File: config.mk
export PLATFORM = ihp-sg13g2
export DESIGN_NAME = pipe_sub16
export DESIGN_NICKNAME = d
export VERILOG_FILES = /design/src/rtl/pipe_sub16_pkg.sv /design/src/rtl/pipe_sub16_cla_slice4.sv /design/src/rtl/pipe_sub16.sv
export SDC_FILE = /design/constraint.sdc
export NUM_CORES = 1
export LEC_CHECK = 0
export BUFFER_PORTS_ARGS = -buffer_cell sg13g2_buf_1
export CAP_MARGIN = 0
export CORE_MARGIN = 20
export CORE_UTILIZATION = 50
export CTS_BUF_LIST = sg13g2_buf_2 sg13g2_buf_4 sg13g2_buf_8
export DETAILED_ROUTE_END_ITERATION = 16
export GPL_TIMING_DRIVEN = 0
export HOLD_SLACK_MARGIN = 0.1
export PLACE_DENSITY = 0.75
export SYNTH_ARGS = -nofsm -noshare
export SYNTH_HDL_FRONTEND = slang
export SYNTH_SLANG_ARGS = --single-unit
File: constraint.sdc
create_clock -name clk -period 0.9 [get_ports clk]
set_input_delay 0.135 -clock clk [delete_from_list [all_inputs] [get_ports clk]]
set_output_delay 0.135 -clock clk [all_outputs]
set_load 0.1 [all_outputs]
File: src/rtl/pipe_sub16_pkg.sv
// Shared constants and the per-stage pipeline record for pipe_sub16.
package pipe_sub16_pkg;

  localparam int WIDTH = 16;
  localparam int NIB = 4;
  localparam int STAGES = 4;

  localparam logic [WIDTH-1:0] SAT_POS = 16'h7FFF;
  localparam logic [WIDTH-1:0] SAT_NEG = 16'h8000;

  // One pipeline slot. lo_result holds nibbles already resolved;
  // hi_a / hi_nb hold the minuend and inverted subtrahend nibbles still
  // waiting for their carry. sa / sb are the operand signs for overflow.
  typedef struct packed {
    logic             valid;
    logic             carry;
    logic [WIDTH-1:0] lo_result;
    logic [WIDTH-1:0] hi_a;
    logic [WIDTH-1:0] hi_nb;
    logic             sa;
    logic             sb;
  } stage_t;

endpackage

File: src/rtl/pipe_sub16_cla_slice4.sv
// 4-bit carry-lookahead adder slice (purely combinational).
module cla_slice4 (
  input  logic [3:0] x,
  input  logic [3:0] y,
  input  logic       ci,
  output logic [3:0] s,
  output logic       co
);

  logic [3:0] g;
  logic [3:0] p;
  logic [3:0] c;

  // Generate/propagate lookahead: every carry is a flat sum of products.
  always_comb begin
    g    = x & y;
    p    = x ^ y;
    c[0] = ci;
    c[1] = g[0] | (p[0] & ci);
    c[2] = g[1] | (p[1] & g[0]) | (p[1] & p[0] & ci);
    c[3] = g[2] | (p[2] & g[1]) | (p[2] & p[1] & g[0]) | (p[2] & p[1] & p[0] & ci);
    co   = g[3] | (p[3] & g[2]) | (p[3] & p[2] & g[1]) | (p[3] & p[2] & p[1] & g[0])
         | (p[3] & p[2] & p[1] & p[0] & ci);
    s    = p ^ c;
  end

endmodule

File: src/rtl/pipe_sub16.sv
// Pipelined 16-bit subtractor d = a - b, one nibble resolved per stage.
// Optional macro PIPE_SUB16_SAT_EN clamps d to the signed range on overflow.
// pipe[0] captures the operands (carry-in 1, b inverted); pipe[k+1] holds the
// record after nibble k has been resolved; pipe[STAGES] drives the outputs.
module pipe_sub16
  import pipe_sub16_pkg::*;
(
  input  logic             clk,
  input  logic             rst,
  input  logic [WIDTH-1:0] a,
  input  logic [WIDTH-1:0] b,
  input  logic             in_valid,
  output logic             in_ready,
  output logic [WIDTH-1:0] d,
  output logic             bout,
  output logic             ovf,
  output logic             out_valid,
  input  logic             out_ready
);

  stage_t           pipe [STAGES+1];
  stage_t           nxt  [STAGES];
  logic [NIB-1:0]   sum  [STAGES];
  logic             co   [STAGES];
  logic             adv;
  logic [WIDTH-1:0] d_raw;

  for (genvar k = 0; k < STAGES; k++) begin : g_slice
    cla_slice4 u_cla (
      .x  (pipe[k].hi_a[NIB*k +: NIB]),
      .y  (pipe[k].hi_nb[NIB*k +: NIB]),
      .ci (pipe[k].carry),
      .s  (sum[k]),
      .co (co[k])
    );
  end

  // Fold each slice result into its record; resolved operand nibbles are dropped.
  always_comb begin
    for (int k = 0; k < STAGES; k++) begin
      nxt[k]                            = pipe[k];
      nxt[k].carry                      = co[k];
      nxt[k].lo_result[NIB*k +: NIB]    = sum[k];
      nxt[k].hi_a[NIB*k +: NIB]         = '0;
      nxt[k].hi_nb[NIB*k +: NIB]        = '0;
    end
  end

  // Whole pipeline shifts together whenever the output slot can move.
  always_ff @(posedge clk) begin
    if (rst) begin
      for (int i = 0; i <= STAGES; i++) pipe[i] <= '0;
    end else if (adv) begin
      pipe[0] <= '{valid:     in_valid,
                   carry:     1'b1,
                   lo_result: '0,
                   hi_a:      a,
                   hi_nb:     ~b,
                   sa:        a[WIDTH-1],
                   sb:        b[WIDTH-1]};
      for (int k = 0; k < STAGES; k++) pipe[k+1] <= nxt[k];
    end
  end

  assign out_valid = pipe[STAGES].valid;
  assign adv       = ~out_valid | out_ready;
  assign in_ready  = adv;
  assign d_raw     = pipe[STAGES].lo_result;
  // Gated by valid so a cleared record reads as "no borrow".
  assign bout      = pipe[STAGES].valid & ~pipe[STAGES].carry;
  assign ovf       = (pipe[STAGES].sa ^ pipe[STAGES].sb) & (d_raw[WIDTH-1] ^ pipe[STAGES].sa);

`ifdef PIPE_SUB16_SAT_EN
  assign d = ovf ? (pipe[STAGES].sa ? SAT_NEG : SAT_POS) : d_raw;
`else
  assign d = d_raw;
`endif

endmodule

==> summary.md <==
| Metric | Value |
|---|---|
| Run status | finished, violations left |
| Failing checks | max-fanout violations, negative setup slack |
| Seq cells post-synth | 136 |
| Yosys top cell area share | 0.573 |
| First-pass detailed-route iteration total | 5 |
| Ant diodes | 0 |
| Pre-CTS setup slack | -1.02 ns |
| Mapped Area | 11,600 um^2 |
| Fin crit share | 1.45 |
| Crit path launch | pipe[0][259] |
| Post-Place Cell Area | 14,600 um^2 |
| Min cycle time layout | 1.30 ns |
| Area of the core | 22,400 um^2 |
| CTS H-tree lvls | 5 |
| CP arrival | 1.47 ns |
| Vias/cell | 5.44 |
| Num rows | 39 |
| Worst setup path endpoint | pipe[0][117] |
| Layout cell share with drive strength beyond 1 | 0.369 |
| Worst setup SP type | register |
| FMAX | 769 MHz |
| Avg Inst Size Synth | 16.5 um^2 |
| Reg2reg end | pipe[0][117] |
| Synth Instances | 703 |
| # clock sinks | 136 |
| IO Port Bufs | 54 |
| Worst relative slew slack | 0.881 |
| Top Ports | 56 |
| Fin. max-slew vios | 0 |
| Most instantiated cells after synthesis | 209 x nand2_1, 136 x dfrbpq_1, 134 x a21oi_1 |
| Footprint of the multi-input gates | 5240 um^2 |
| Total GRT Usage | 0.0991 |
| Fin area | 18,400 um^2 |
| Die area | 37,100 um^2 |
| Area occupied by registers | 6670 um^2 |
| Max-cap violations | 0 |
| Vias in the first global route | 5,865 |
| Hold Fails Final Rpt | 0 |
| Total negative slack | -41.50 ns |
| Final setup viols | 140 |
| GRT overflow | 0 |
| Synth warn | 1 |
| RSZ-0062 raised after global routing | yes |
| Post-synthesis sequential area ratio | 0.573 |
| Total Wirelength | 28.4 mm |
| Final ANT Viol Nets | 0 |
| Largest regs | pipe (136) |
| Initial DRC Count | 322 |
| Critical path type | reg -> reg |
| Final WS setup | -0.401 ns |
| Gpl congestion | 0.514 |
| Worst slew pin tran | 0.298 ns |
| Leakage | 0.456 uW |
| CTS buffer count | 49 |
| Reg with most FFs | pipe |
| Peak VDD IR | 0.00808 V |
| Largest register FFs | 136 |
| First-pass GRT wire length | 40.8 mm |
| CTS tree | done |
| Leading area contributor after synthesis | dfrbpq_1 |
| Worst Hold Depth | 3 |
| Synth top area cells | dfrbpq_1 57%, nand2_1 13%, a21oi_1 10%, nor2_1 3.2%, buf_1 2.4% |
| Clock Skew | 0.00611 ns |
| Die width | 192 um |
| Top_reg_cell synth | dfrbpq_1 |
| Nets@finish | 1,083 |
| Clock buffer depth | 3 |
| Tap cells | 0 |
| Initial core utilization | 0.518 |
| Flop-to-flop setup slack | -0.40 ns |
| Setup crit end kind | register |
| Max-fanout violation count | 1 |
| Hold Path Class | in -> reg |
| PD cells | 842 nW/um^2 |
| Cells on worst reg2reg path | 11 |
| Area added between synthesis and finish | 58.6% |
| Number of remaining DRC errors | 0 |
| Critical-path maximum fanout | 8 |
| Root Buffer | buf_8 |
| Distinct cells, synth | 30 |
| Dpl hpwl | 18.8 mm |
| Fill cells | 757 |
| WP data required | 1.07 ns |
| Drt wl/cell | 27.0 um |
| Clk slew on worst S/H paths | 0.02 ns |
| Pin count of the biggest net entering global routing | 17 |
| Vias post-DR | 5,737 |
| Die Ht | 192 um |
| Worst skew pair latency | 0.31 ns |
| Antenna violations before repair | 0 |
| Launching point of the worst reg2reg path | pipe[0][259] |
| Most common cell in the synthesized netlist | nand2_1 |
layout make-up:
| cell class | count | share of cell area |
|---|---|---|
| clock inverter | 8 | 0.00236 |
| multi-input combinational | 498 | 0.284 |
| tie | 136 | 0.0535 |
| buffer | 61 | 0.0714 |
| inverter | 5 | 0.00305 |
| clock buffer | 50 | 0.0632 |
| sequential | 136 | 0.362 |
| timing repair buffer | 160 | 0.161 |
per-stage QoR:
step / utilization / cells / hold slack, ns / power (uW)
after global routing: 0.822 / 1054 / 0.153 / 15900
final: 0.822 / 1054 / 0.159 / 15500
after global placement: 0.638 / 892 / 0.283 / 9230
after detailed placement: 0.652 / 935 / 0.287 / 9270
after floorplan: - / 838 / 0.238 / 9070
after CTS: 0.785 / 1048 / 0.132 / 15400
worst min path at each step:
stage / from / slack [ns] / to
global placement: pipe[0][78] / 0.28 / pipe[0][78]
global route: rst / 0.15 / pipe[0][255]
CTS: rst / 0.13 / pipe[0][255]
floorplan: a[15] / 0.24 / pipe[0][33]
finish: rst / 0.16 / pipe[0][255]
detailed placement: pipe[0][63] / 0.29 / pipe[0][63]
repair_timing:
item	CTS	global route
gates resized for setup	159	129
endpoints found under the hold margin	34	0
setup buffers	23	14
endpoints found under the setup margin	153	155
pin swaps	4	14
hold buffers	33	0
layer usage:
layer	track usage	wire length [um]	up-vias	part of all wire
Metal5	0	0	-	0
Metal4	0.00255	1170	0	0.041
Metal3	0.139	10700	144	0.38
Metal2	0.270	16600	2605	0.58
Metal1	-	-	2988	-
worst max-delay path, stage by stage (launching register included):
cell	delay, ns
dfrbpq_2	0.21
nor2b_2	0.15
buf_8	0.11
buf_1	0.10
buf_8	0.09
buf_8	0.09
buf_16	0.08
buf_16	0.06
buf_16	0.06
buf_8	0.08
nand2_1	0.07
a21oi_1	0.07
cell families after synthesis:
family                    Yosys count  share of synthesized area
other                               1                   0.000624
buffers and inverters              68                     0.0548
and+or+nand+nor                   308                      0.205
AOI/OAI and AO/OA                 166                      0.137
DFF                               136                      0.573
xor gates and xnor gates           24                     0.0300
cell usage in the layout (no fill, tap or decap), types with 7 or more instances in the layout:
cell / instances
tiehi: 136
nor2_2: 27
o21ai_1: 15
a21oi_1: 71
nor2_1: 27
nand2_1: 86
buf_8: 98
nor3_2: 8
buf_2: 10
nand3_1: 8
buf_1: 85
buf_16: 40
nand2_2: 123
a21oi_2: 66
nor3_1: 7
dlygate4sd3_1: 33
dfrbpq_1: 134
inv_1: 12
xnor2_1: 18
report_power, final:
group          total [uW]  switching (uW)  internal [uW]
combinational         877             482            394
clock                6050            2020           4020
sequential           8600             138           8460
total               15500            2640          12900
Power figures use the tool's default switching activity.
